`src/rtl/watchdog_pkg.sv`:
```
// Shared types and default widths for the TileLink forward-progress watchdog.
package watchdog_pkg;

  localparam int unsigned WD_LIMIT_W_DEF      = 32;
  localparam int unsigned WD_MAX_INFLIGHT_DEF = 8;

  typedef enum logic [1:0] {
    WD_IDLE     = 2'd0,
    WD_BUSY     = 2'd1,
    WD_EXPIRED  = 2'd2
  } wd_state_e;

endpackage

```
`src/rtl/wd_inflight_counter.sv`:
```
// Saturating outstanding-transaction counter with overflow/underflow strobes.
module wd_inflight_counter
  import watchdog_pkg::*;
#(
  parameter int unsigned MAX_INFLIGHT = WD_MAX_INFLIGHT_DEF,
  parameter int unsigned CNT_W        = $clog2(MAX_INFLIGHT + 1)
) (
  input  logic             clock,
  input  logic             reset,
  input  logic             inc,
  input  logic             dec,
  output logic [CNT_W-1:0] count,
  output logic [CNT_W-1:0] count_nxt_c,
  output logic             ovf,
  output logic             udf
);

  localparam logic [CNT_W-1:0] MAX_CNT = CNT_W'(MAX_INFLIGHT);

  logic at_max;
  logic at_zero;

  assign at_max  = (count == MAX_CNT);
  assign at_zero = (count == '0);

  // A response arriving with nothing outstanding is dropped; a paired request still counts.
  always_comb begin
    count_nxt_c = count;
    case ({inc, dec})
      2'b11:   if (at_zero) count_nxt_c = CNT_W'(1);
      2'b10:   if (!at_max) count_nxt_c = count + CNT_W'(1);
      2'b01:   if (!at_zero) count_nxt_c = count - CNT_W'(1);
      default: count_nxt_c = count;
    endcase
  end

  assign ovf = inc & ~dec & at_max;
  assign udf = dec & at_zero;

  always_ff @(posedge clock) begin
    if (reset) count <= '0;
    else       count <= count_nxt_c;
  end

endmodule

```
`src/rtl/tl_progress_watchdog.sv`:
```
// Forward-progress watchdog: sticky timeout when no response completes within `limit` cycles.
// Optional protocol over/underflow flag enabled by WATCHDOG_PROTO_CHECK_EN.
module tl_progress_watchdog
  import watchdog_pkg::*;
#(
  parameter int unsigned LIMIT_W      = WD_LIMIT_W_DEF,
  parameter int unsigned MAX_INFLIGHT = WD_MAX_INFLIGHT_DEF,
  parameter int unsigned CNT_W        = $clog2(MAX_INFLIGHT + 1)
) (
  input  logic               clock,
  input  logic               reset,
  input  logic [LIMIT_W-1:0] limit,
  input  logic               req_valid,
  input  logic               req_ready,
  input  logic               resp_valid,
  input  logic               resp_ready,
  output logic [CNT_W-1:0]   inflight,
  output logic [LIMIT_W-1:0] stall_cycles,
  output logic               timeout,
  output logic               proto_err
);

  logic               req_fire;
  logic               resp_fire;
  logic [CNT_W-1:0]   cnt_nxt;
  logic               limit_hit;
  logic               stall_sat;
  wd_state_e          state_q;
  wd_state_e          state_nxt;
  logic [LIMIT_W-1:0] stall_nxt;
  logic               timeout_nxt;

  assign req_fire  = req_valid & req_ready;
  assign resp_fire = resp_valid & resp_ready;

  // >= rather than == so a limit lowered below the running timer still trips.
  assign limit_hit = (limit != '0) && (stall_cycles >= (limit - LIMIT_W'(1)));
  assign stall_sat = (stall_cycles == '1);

`ifdef WATCHDOG_PROTO_CHECK_EN
  logic ovf;
  logic udf;

  wd_inflight_counter #(
    .MAX_INFLIGHT (MAX_INFLIGHT),
    .CNT_W        (CNT_W)
  ) u_cnt (
    .clock       (clock),
    .reset       (reset),
    .inc         (req_fire),
    .dec         (resp_fire),
    .count       (inflight),
    .count_nxt_c (cnt_nxt),
    .ovf         (ovf),
    .udf         (udf)
  );

  always_ff @(posedge clock) begin
    if (reset) proto_err <= 1'b0;
    else       proto_err <= proto_err | ovf | udf;
  end
`else
  wd_inflight_counter #(
    .MAX_INFLIGHT (MAX_INFLIGHT),
    .CNT_W        (CNT_W)
  ) u_cnt (
    .clock       (clock),
    .reset       (reset),
    .inc         (req_fire),
    .dec         (resp_fire),
    .count       (inflight),
    .count_nxt_c (cnt_nxt),
    .ovf         (),
    .udf         ()
  );

  assign proto_err = 1'b0;
`endif

  always_ff @(posedge clock) begin
    if (reset) state_q <= WD_IDLE;
    else       state_q <= state_nxt;
  end

  always_comb begin
    state_nxt = state_q;
    case (state_q)
      WD_IDLE: begin
        if (cnt_nxt != '0) state_nxt = WD_BUSY;
      end
      WD_BUSY: begin
        if (limit_hit && !resp_fire) state_nxt = WD_EXPIRED;
        else if (cnt_nxt == '0)      state_nxt = WD_IDLE;
      end
      WD_EXPIRED: state_nxt = WD_EXPIRED;
      default:    state_nxt = WD_IDLE;
    endcase
  end

  // Timer runs only while work is outstanding and unanswered; frozen once expired.
  always_comb begin
    stall_nxt   = stall_cycles;
    timeout_nxt = timeout;
    case (state_q)
      WD_IDLE: stall_nxt = '0;
      WD_BUSY: begin
        if (resp_fire)      stall_nxt = '0;
        else if (!stall_sat) stall_nxt = stall_cycles + LIMIT_W'(1);
      end
      default: stall_nxt = stall_cycles;
    endcase
    if (state_nxt == WD_EXPIRED) timeout_nxt = 1'b1;
  end

  always_ff @(posedge clock) begin
    if (reset) begin
      stall_cycles <= '0;
      timeout      <= 1'b0;
    end else begin
      stall_cycles <= stall_nxt;
      timeout      <= timeout_nxt;
    end
  end

endmodule

```
`config.mk`:
```
export PLATFORM = asap7
export DESIGN_NAME = tl_progress_watchdog
export DESIGN_NICKNAME = d
export VERILOG_FILES = /design/src/rtl/watchdog_pkg.sv /design/src/rtl/wd_inflight_counter.sv /design/src/rtl/tl_progress_watchdog.sv
export SDC_FILE = /design/constraint.sdc
export NUM_CORES = 1
export LEC_CHECK = 0
export ABC_CLOCK_PERIOD_IN_PS = 510
export BUFFER_PORTS_ARGS = -buffer_cell BUFx3_ASAP7_75t_R
export CAP_MARGIN = 15
export CORE_MARGIN = 0.5
export CORE_UTILIZATION = 50
export CORNER = BC
export DETAILED_ROUTE_END_ITERATION = 8
export GPL_ROUTABILITY_DRIVEN = 0
export HOLD_SLACK_MARGIN = 2.0
export MAX_ROUTING_LAYER = M5
export PLACE_DENSITY = 0.74
export SETUP_SLACK_MARGIN = 2.0
export SLEW_MARGIN = 20
export SYNTH_ARGS = -nofsm -noshare
export SYNTH_HDL_FRONTEND = slang
export SYNTH_SLANG_ARGS = --single-unit
```
`constraint.sdc`:
```
# times in ps, capacitances in fF
create_clock -name clock -period 510 [get_ports clock]
set_input_delay 25.5 -clock clock [delete_from_list [all_inputs] [get_ports clock]]
set_output_delay 25.5 -clock clock [all_outputs]
set_load 3 [all_outputs]
```
==> qor.json, run 1 <==
{
  "yosys": {
    "post_synth_main_area_contributors": "DFFHQNx1, XNOR2x2, OR3x1",
    "mappedNetlistArea_um2": 55.75,
    "gate_count_post_synth": 482,
    "synth-main-ff-cell": "DFFHQNx1",
    "synthDominantAreaCellType": "DFFHQNx1",
    "synth_sequential_area_ratio": 0.2040,
    "synth_cell_type_count": 46,
    "yosysMostFrequentCell": "INVx1",
    "synth_common_cells": "INVx1, DFFHQNx1, OR3x1, AND3x1, NAND2x1",
    "seq_cells_post_synth": 39,
    "synth_nets": 520,
    "asyncSetResetFlopFracSynth": 0,
    "netlist.area_leader.share": 0.2040,
    "syn_avg_cell_area_um2": 0.1157,
    "synth.yosys.warnings": 1
  },
  "setup_path": {
    "critical_path_top_delay_cell": "DFFHQNx1",
    "critPathArrivalTime_ps": 379,
    "critical_path_peak_fanout": 10,
    "required_time_of_the_critical_path_ps": 543,
    "cp-end-kind": "register",
    "type_of_the_worst_setup_path": "register to register",
    "critPathMaxStageDelay_ps": 57,
    "cp_top_family": "simple AND/OR/NAND/NOR gates",
    "cpMostUsedCell": "OR4x1",
    "crit_path_cell_trace": "OR4x1 > OR4x1 > OR4x1 > OAI21x1 > OR5x1 > OR3x2 > OR3x2 > XNOR2x2 > AND2x2",
    "critical_path_buf_inv_count": 0,
    "cp-start-kind": "register"
  },
  "final_layout": {
    "antenna_cells": 0,
    "layout-drive-gt1-share": 0.4071,
    "utilization_of_the_core_after_routing": 0.5875,
    "area_growth_pct": 13.26,
    "finalNetCount": 575
  },
  "routing": {
    "maxUsedRoutingLayer": "M5",
    "detail_route.first_pass.iterations": 3,
    "drtAntennaViolNets": 0,
    "drc_violation_total_after_the_first_tritonroute_iteration": 114,
    "finalWirelength_um": 1105,
    "post_drt_wl_per_cell_um": 1.800,
    "dr_wl_m3_um": 529,
    "vias_per_cell": 7.321,
    "via_count": 4495,
    "remaining_drc_errors": 0,
    "drt-m2-wl_um": 448,
    "m4_wirelength_um": 85
  },
  "global_routing": {
    "grt_first_pass_wirelength_um": 1806,
    "pin_count_of_the_biggest_net_entering_global_routing": 19,
    "grt_pass1_vias": 4232,
    "grt.total_usage": 0.1283,
    "global_route.overflow_total": 0
  },
  "die": {
    "chipHeight_um": 11.56,
    "floorplan.io_pins": 76,
    "chipWidth_um": 11.56,
    "core_area_um2": 107.5,
    "fp.dieArea_um2": 133.6,
    "floorplan.initialDensity": 0.5187,
    "std_cell_rows": 38
  },
  "sta": {
    "maxSlewViolCount": 0,
    "hold_viol_final": 0,
    "maxSlewHeadroom": 0.6736,
    "rsz_0062_raised_after_global_routing": "false",
    "skew_final_ps": 5.212,
    "maxClockFrequency_ghz": 2.886,
    "min_period_ps": 346.5,
    "worst_pin_slew_ps": 104.4,
    "postLayoutSetupSlackWorst_ps": 163.5,
    "timing.final.crit_share": 0.6794,
    "setup_tns_ps": 0,
    "setup_viol_count_final": 0
  },
  "clock_tree": {
    "number_of_clock_buffers_inserted_by_tritoncts": 5,
    "numClockSinks": 39,
    "ctsLongestPathBuffers": 2,
    "clkLatencyLatePin_ps": 42,
    "root_buffer": "BUFx2",
    "clock_tree_from_tritoncts": "built",
    "cts.htree.levels": 2,
    "register_clock_pin_slew_on_the_reported_worst_setup_and_hold_paths_ps": 31,
    "cts.repair.resized": 0
  },
  "power": {
    "combPwrFrac": 0.198,
    "swShare": 0.2695,
    "p_int_uw": 188.1,
    "clkPwrFrac": 0.349,
    "peakVddDrop_mv": 2.698,
    "power.share.sequential": 0.453,
    "design_power_total_uw": 257.6,
    "leakagePower_uw": 0.04167,
    "power_density_nw_per_um2": 4079,
    "switching_power_uw": 69.41
  },
  "job": {
    "maxCapViolations": 0
  },
  "min_path": {
    "min-delay-path-class": "input pin to register"
  },
  "status": {
    "result_of_the_run": "finished, final reports clean"
  },
  "place": {
    "io_buffers": 74,
    "place_hpwl_um": 886.8,
    "dp_worst_setup_slack_ps": 133.4
  }
}
[state kept, by name (all words and copies together), names as in the netlist]
signal / count
stall_cycles: 32
timeout: 1
state_q: 2
u_cnt.count: 4
[stage by stage]
stage	hold WS [ps]	std cells	cell area, um^2
after detailed placement	37.73	604	61.98
after global placement	37.66	603	61.83
after global routing	7.383	614	63.15
after CTS	2.943	613	63.07
after floorplan	21.90	482	55.75
final	7.960	614	63.15
[cells in the final DEF (no fill, tap or decap), types with 8 or more instances in the layout]
cell type	instances
AND2x2	19
AND3x1	31
AO21x1	25
AOI21x1	8
BUFx3	74
DFFHQNx1	39
INVx1	62
NAND2x1	27
NOR2x1	15
OA211x2	12
OA21x2	20
OAI21x1	16
OR2x2	24
OR3x1	36
OR4x1	22
XNOR2x2	20
[metal layers]
metal | vias up | track usage
M1 | 1814 | -
M2 | 2378 | 0.2367
M3 | 251 | 0.1963
M4 | 52 | 0.02202
M5 | 0 | 0.02491
M6 | 0 | -
M7 | - | -
[cell type report]
class	instances	area, um^2
fillers	600	44.34
multi-input cells	351	39.02
flip-flops and latches	39	11.37
repair buffers	77	6.765
inverters	62	2.712
well taps	76	2.216
clock buffers	7	0.9185
clock inverters	1	0.1021
tie cells	1	0.04374
[worst register-to-register path, delay by kind of cell (launching register included)]
family,cells,stage delay [ps]
AND/OR/NAND/NOR,7,226
flip-flops,1,57
AO/OA/AOI/OAI,1,34
XOR/XNOR,1,22
[worst paths after layout]
kind | end | from | slack (ps) | depth (start not counted)
max | stall_cycles[28]$_SDFFE_PP0P_ | stall_cycles[14]$_SDFFE_PP0P_ | 163 | 9
min | u_cnt.count[0]$_SDFF_PP0_ | req_ready | 8 | 4
max reg2reg | stall_cycles[28]$_SDFFE_PP0P_ | stall_cycles[14]$_SDFFE_PP0P_ | 163 | 9
min reg2reg | stall_cycles[20]$_SDFFE_PP0P_ | stall_cycles[19]$_SDFFE_PP0P_ | 53 | 2
[cells by family (layout without fill, tap and decap cells)]
family                     Yosys count  after routing  synth area share
and+or+nand+nor                    201            201            0.3407
AOI/OAI and AO/OA                  120            120            0.2743
buffers and inverters               91            147           0.09545
DFF                                 39             39            0.2040
xor gates and xnor gates            27             27           0.07767
adders and majority gates            3              3          0.007061
other                                1              1         0.0007845
[power by group through the flow]
stage / Clock (uW) / Sequential [uW] / Combinational [uW]
after CTS: 89.9 / 117 / 50.7
after floorplan: 0 / 120 / 34.2
after detailed placement: 0 / 121 / 50.4
after global routing: 93.5 / 117 / 53.0
after global placement: 0 / 121 / 49.6
final: 90.0 / 117 / 50.9
[what timing repair did]
item                       4_1_cts  5_1_grt
setup buffers                    0        0
hold endpoints to repair         2        1
hold buffers                     1        1
setup endpoints to repair        0        0
Power figures use the tool's default switching activity.
==> run 2, diff against run 1 <==
- ABC_CLOCK_PERIOD_IN_PS: 510 -> 340
- clock period: 510 -> 340 ps (I/O delays scaled with it)
==> run 2 against run 1 <==
Global-route usage is 0.76 points higher. First-iteration DRC count shrank 17%. Via count up 3.4%. Total power up 28%. Non-clock buffer count increased by 30. Final area is 3.3% higher. Critical path type unchanged.
==> qor.json, run 2 (same netlist as run 1, synthesis figures left out) <==
{
  "final_layout": {
    "antenna_cells": 0,
    "area_growth_pct": 17.02,
    "mostFrequentLayoutCells": "BUFx3, INVx1, DFFHQNx1",
    "finalNetCount": 605,
    "layout-drive-gt1-share": 0.4364,
    "largest_registers": "stall_cycles x32, u_cnt.count x4, state_q x2",
    "finalNonFillerCells": 642,
    "largest_register_ff_count": 32,
    "registers.top_by_ff_count": "stall_cycles",
    "layout.cells.most_common": "BUFx3"
  },
  "power": {
    "switching_power_uw": 92.32,
    "power.share.sequential": 0.529,
    "combPwrFrac": 0.235,
    "swShare": 0.2798,
    "clkPwrFrac": 0.235,
    "leakagePower_uw": 0.04574,
    "p_int_uw": 237.6,
    "power_density_nw_per_um2": 5058,
    "peakVddDrop_mv": 1.744
  },
  "place": {
    "place_hpwl_um": 924.4,
    "placed_cells_incl_taps": 634,
    "io_buffers": 74
  },
  "sta": {
    "maxClockFrequency_ghz": 3.279,
    "hold_viol_final": 0,
    "setup_tns_ps": 0,
    "maxSlewViolCount": 0,
    "skew_final_ps": 4.184,
    "timing.final.crit_share": 0.8970,
    "worst_pin_slew_ps": 74.19,
    "min_period_ps": 305.0,
    "rsz_0062_raised_after_global_routing": "false",
    "maxSlewHeadroom": 0.7682,
    "setup_viol_count_final": 0
  },
  "job": {
    "maxCapViolations": 0
  },
  "routing": {
    "vias_per_cell": 7.237,
    "drtAntennaViolNets": 0,
    "finalWirelength_um": 1142,
    "remaining_drc_errors": 0,
    "drc_violation_total_after_the_first_tritonroute_iteration": 95,
    "detail_route.first_pass.iterations": 4,
    "post_drt_wl_per_cell_um": 1.779,
    "via_count": 4646
  },
  "setup_path": {
    "worstRegToRegCells": 10,
    "r2r-end": "stall_cycles[26]$_SDFFE_PP0P_",
    "cp-start-kind": "register",
    "cp-end-kind": "register",
    "critPathArrivalTime_ps": 337,
    "regToRegSetupSlack_ps": 35,
    "critical_path_peak_fanout": 7,
    "required_time_of_the_critical_path_ps": 372,
    "type_of_the_worst_setup_path": "register to register",
    "reg2reg_from": "stall_cycles[0]$_SDFFE_PP0P_"
  },
  "global_routing": {
    "grt_pass1_vias": 4411,
    "pin_count_of_the_biggest_net_entering_global_routing": 22,
    "grt_first_pass_wirelength_um": 1910,
    "global_route.overflow_total": 0,
    "grt.total_usage": 0.1359
  },
  "clock_tree": {
    "post-cts-setup-buffer-count": 0,
    "cts.htree.levels": 2,
    "number_of_clock_buffers_inserted_by_tritoncts": 5,
    "ctsLongestPathBuffers": 2,
    "register_clock_pin_slew_on_the_reported_worst_setup_and_hold_paths_ps": 24,
    "cts.repair.resized": 0,
    "clkLatencyLatePin_ps": 40,
    "root_buffer": "BUFx2",
    "numClockSinks": 39,
    "clock_tree_from_tritoncts": "built"
  },
  "die": {
    "fp.dieArea_um2": 133.6,
    "std_cell_rows": 38,
    "core_area_um2": 107.5,
    "floorplan.initialDensity": 0.5187,
    "chipWidth_um": 11.56,
    "floorplan.io_pins": 76,
    "chipHeight_um": 11.56
  },
  "min_path": {
    "holdPathEnd": "u_cnt.count[0]$_SDFF_PP0_",
    "min-delay-path-class": "input pin to register",
    "min_path_cells": 4,
    "hold_path.startpoint": "req_ready"
  },
  "status": {
    "result_of_the_run": "finished, final reports clean"
  }
}
## run 2: final cells by class
class | instances | area [um^2]
fill | 647 | 42.24
tap | 76 | 2.216
inverter | 62 | 2.712
tie | 1 | 0.04374
sequential | 39 | 11.37
multi-input combinational | 351 | 39.02
clock buffer | 6 | 0.4374
timing repair buffer | 107 | 9.448
## run 2: what timing repair did
action / CTS / global route
setup endpoints to repair: 0 / 0
hold buffers: 2 / 0
hold endpoints to repair: 2 / 0
## run 2: worst max-delay path, stage by stage, from the launching register on
cell and delay (ps):
DFFHQNx1 57, OR5x1 27, OR4x1 16, OR4x1 22
OAI21x1 12, OR5x1 48, OR3x2 38, OR3x2 30
OR2x2 19, NAND2x1 8, AND3x1 18
## run 2: how the worst max path moves through the flow
stage | from | to | cells after the start
final | stall_cycles[0]$_SDFFE_PP0P_ | stall_cycles[26]$_SDFFE_PP0P_ | 10
after global routing | stall_cycles[0]$_SDFFE_PP0P_ | stall_cycles[26]$_SDFFE_PP0P_ | 10
after CTS | stall_cycles[0]$_SDFFE_PP0P_ | stall_cycles[26]$_SDFFE_PP0P_ | 10
after detailed placement | limit[1] | timeout$_SDFFE_PP0P_ | 12
after global placement | limit[1] | timeout$_SDFFE_PP0P_ | 12
after floorplan | stall_cycles[2]$_SDFFE_PP0P_ | stall_cycles[28]$_SDFFE_PP0P_ | 10
## run 2: layer usage
metal,up-vias,track usage,wire length [um]
M1,1872,-,-
M2,2500,0.2464,465
M3,221,0.2147,562
M4,53,0.01994,72
M5,0,0.02583,41
M6,0,-,0
M7,-,-,0
## run 2: stage by stage
step	util	cell area, um^2	hold slack, ps	total power, uW	setup slack [ps]
final	0.6070	65.25	4.576	330.0	35.02
after global routing	0.6070	65.25	3.843	338.8	24.66
after CTS	0.6070	65.25	3.795	330.5	36.86
after detailed placement	0.6016	64.66	29.42	258.4	16.76
after global placement	0.5997	64.46	29.17	256.9	22.17
after floorplan	-	55.75	13.40	231.9	29.72
## run 2: power groups by stage
stage | clock network, uW | logic [uW] | registers (uW)
after CTS | 78.4 | 77.4 | 175
after floorplan | 0 | 51.2 | 181
final | 77.6 | 77.7 | 175
after global routing | 83.3 | 80.6 | 175
after global placement | 0 | 75.0 | 182
after detailed placement | 0 | 76.6 | 182
==> run 3, diff against run 2 <==
- CORE_MARGIN: 0.5 -> 1.2
==> run 3 against run 2 <==
Critical path depth did not move. Sequential share of layout area barely moved. Cell count fell by 0.78%. Final area barely moved. Critical path type unchanged. Largest power group unchanged.
==> qor.json, run 3 (same netlist as run 1, synthesis figures left out) <==
{
  "status": {
    "result_of_the_run": "finished, final reports clean"
  },
  "sta": {
    "hold-worst-slack_ps": 8.486,
    "postLayoutSetupSlackWorst_ps": 38.52,
    "timing.final.crit_share": 0.8867,
    "min_period_ps": 301.5,
    "worst_pin_slew_ps": 88.52,
    "hold_viol_final": 0,
    "skew_final_ps": 3.612,
    "rsz_0062_raised_after_global_routing": "false",
    "maxSlewViolCount": 0,
    "setup_tns_ps": 0,
    "setup_viol_count_final": 0,
    "maxSlewHeadroom": 0.7234,
    "maxClockFrequency_ghz": 3.317
  },
  "global_routing": {
    "global_route.overflow_total": 0,
    "grt_first_pass_wirelength_um": 1910,
    "pin_count_of_the_biggest_net_entering_global_routing": 19,
    "grt.total_usage": 0.1101,
    "grt_pass1_vias": 4246
  },
  "final_layout": {
    "area_growth_pct": 16.95,
    "largest_registers": "stall_cycles x32, u_cnt.count x4, state_q x2",
    "registers.top_by_ff_count": "stall_cycles",
    "mostFrequentLayoutCells": "BUFx3, INVx1, DFFHQNx1",
    "antenna_cells": 0,
    "layout.cells.most_common": "BUFx3",
    "largest_register_ff_count": 32,
    "layout-drive-gt1-share": 0.4314,
    "utilization_of_the_core_after_routing": 0.6066,
    "finalNetCount": 598,
    "multi_input_comb_area_um2": 39.02,
    "area.sequential_um2": 11.37,
    "n_fill_cell": 621
  },
  "routing": {
    "detail_route.first_pass.iterations": 4,
    "post_drt_wl_per_cell_um": 1.854,
    "remaining_drc_errors": 0,
    "finalWirelength_um": 1181,
    "via_count": 4589,
    "drtAntennaViolNets": 0,
    "vias_per_cell": 7.204,
    "drc_violation_total_after_the_first_tritonroute_iteration": 92
  },
  "clock_tree": {
    "root_buffer": "BUFx2",
    "clock_tree_from_tritoncts": "built",
    "number_of_clock_buffers_inserted_by_tritoncts": 5,
    "cts.htree.levels": 2,
    "post-cts-setup-buffer-count": 0,
    "clkLatencyLatePin_ps": 40,
    "cts.repair.resized": 0,
    "register_clock_pin_slew_on_the_reported_worst_setup_and_hold_paths_ps": 29,
    "ctsLongestPathBuffers": 2,
    "cts-hold-fix-buffers": 3,
    "numClockSinks": 39
  },
  "die": {
    "chipWidth_um": 12.96,
    "std_cell_rows": 38,
    "chipHeight_um": 12.96,
    "floorplan.io_pins": 76,
    "core_area_um2": 107.5,
    "floorplan.initialDensity": 0.5187,
    "fp.dieArea_um2": 167.9
  },
  "setup_path": {
    "required_time_of_the_critical_path_ps": 372,
    "critical_path_peak_fanout": 7,
    "type_of_the_worst_setup_path": "register to register",
    "cp-end-kind": "register",
    "cp-start-kind": "register",
    "critPathArrivalTime_ps": 334
  },
  "power": {
    "design_power_total_uw": 397.2,
    "leakagePower_uw": 0.04492,
    "peakVddDrop_mv": 3.127,
    "power_density_nw_per_um2": 6091
  },
  "min_path": {
    "min-delay-path-class": "input pin to register"
  },
  "job": {
    "maxCapViolations": 0
  },
  "place": {
    "io_buffers": 74,
    "place_hpwl_um": 963.9,
    "dp_worst_setup_slack_ps": 12.09
  }
}
-- run 3: worst max-delay path, stage by stage, from the launching register on --
cell	delay (ps)
DFFHQNx1	55
OR4x1	23
OR4x1	20
OR4x1	23
OAI21x1	12
OR5x1	45
OR3x2	36
OR3x2	30
OR2x2	20
NAND2x1	8
AND3x1	18
-- run 3: worst paths after layout --
check,start,to,slack [ps],cells after the start
worst max-delay path,stall_cycles[11]$_SDFFE_PP0P_,stall_cycles[26]$_SDFFE_PP0P_,39,10
worst max register to register,stall_cycles[11]$_SDFFE_PP0P_,stall_cycles[26]$_SDFFE_PP0P_,39,10
worst min-delay path,reset,u_cnt.count[1]$_SDFF_PP0_,8,4
worst min register to register,stall_cycles[22]$_SDFFE_PP0P_,stall_cycles[22]$_SDFFE_PP0P_,54,2
-- run 3: area by class of cell --
cell class / instances / area share
repair buffers: 100 / 0.1339
clock buffers: 8 / 0.01699
flip-flops and latches: 39 / 0.1744
inverters: 62 / 0.04159
tie cells: 1 / 0.0006708
multi-input cells: 351 / 0.5984
well taps: 76 / 0.03399
-- run 3: layer usage --
layer  global-route usage  wire length [um]
M4                0.02097                81
M5                0.02086                45
M6                      -                 0
M2                 0.2017               486
M3                 0.1671               567
M7                      -                 0
-- run 3: stage by stage --
step           instance area (um^2)  instances
6_report                      65.20        637
5_1_grt                       65.20        637
2_1_floorplan                 55.75        482
3_5_place_dp                  63.73        624
4_1_cts                       65.06        635
3_3_place_gp                  63.58        623
-- run 3: power by group --
group	switching [uW]	total [uW]	leakage, uW	internal (uW)
clock	61.1	144	0.000946	82.6
combinational	37.2	78.8	0.0375	41.5
sequential	1.55	175	0.00643	173
total	99.9	397	0.0449	297
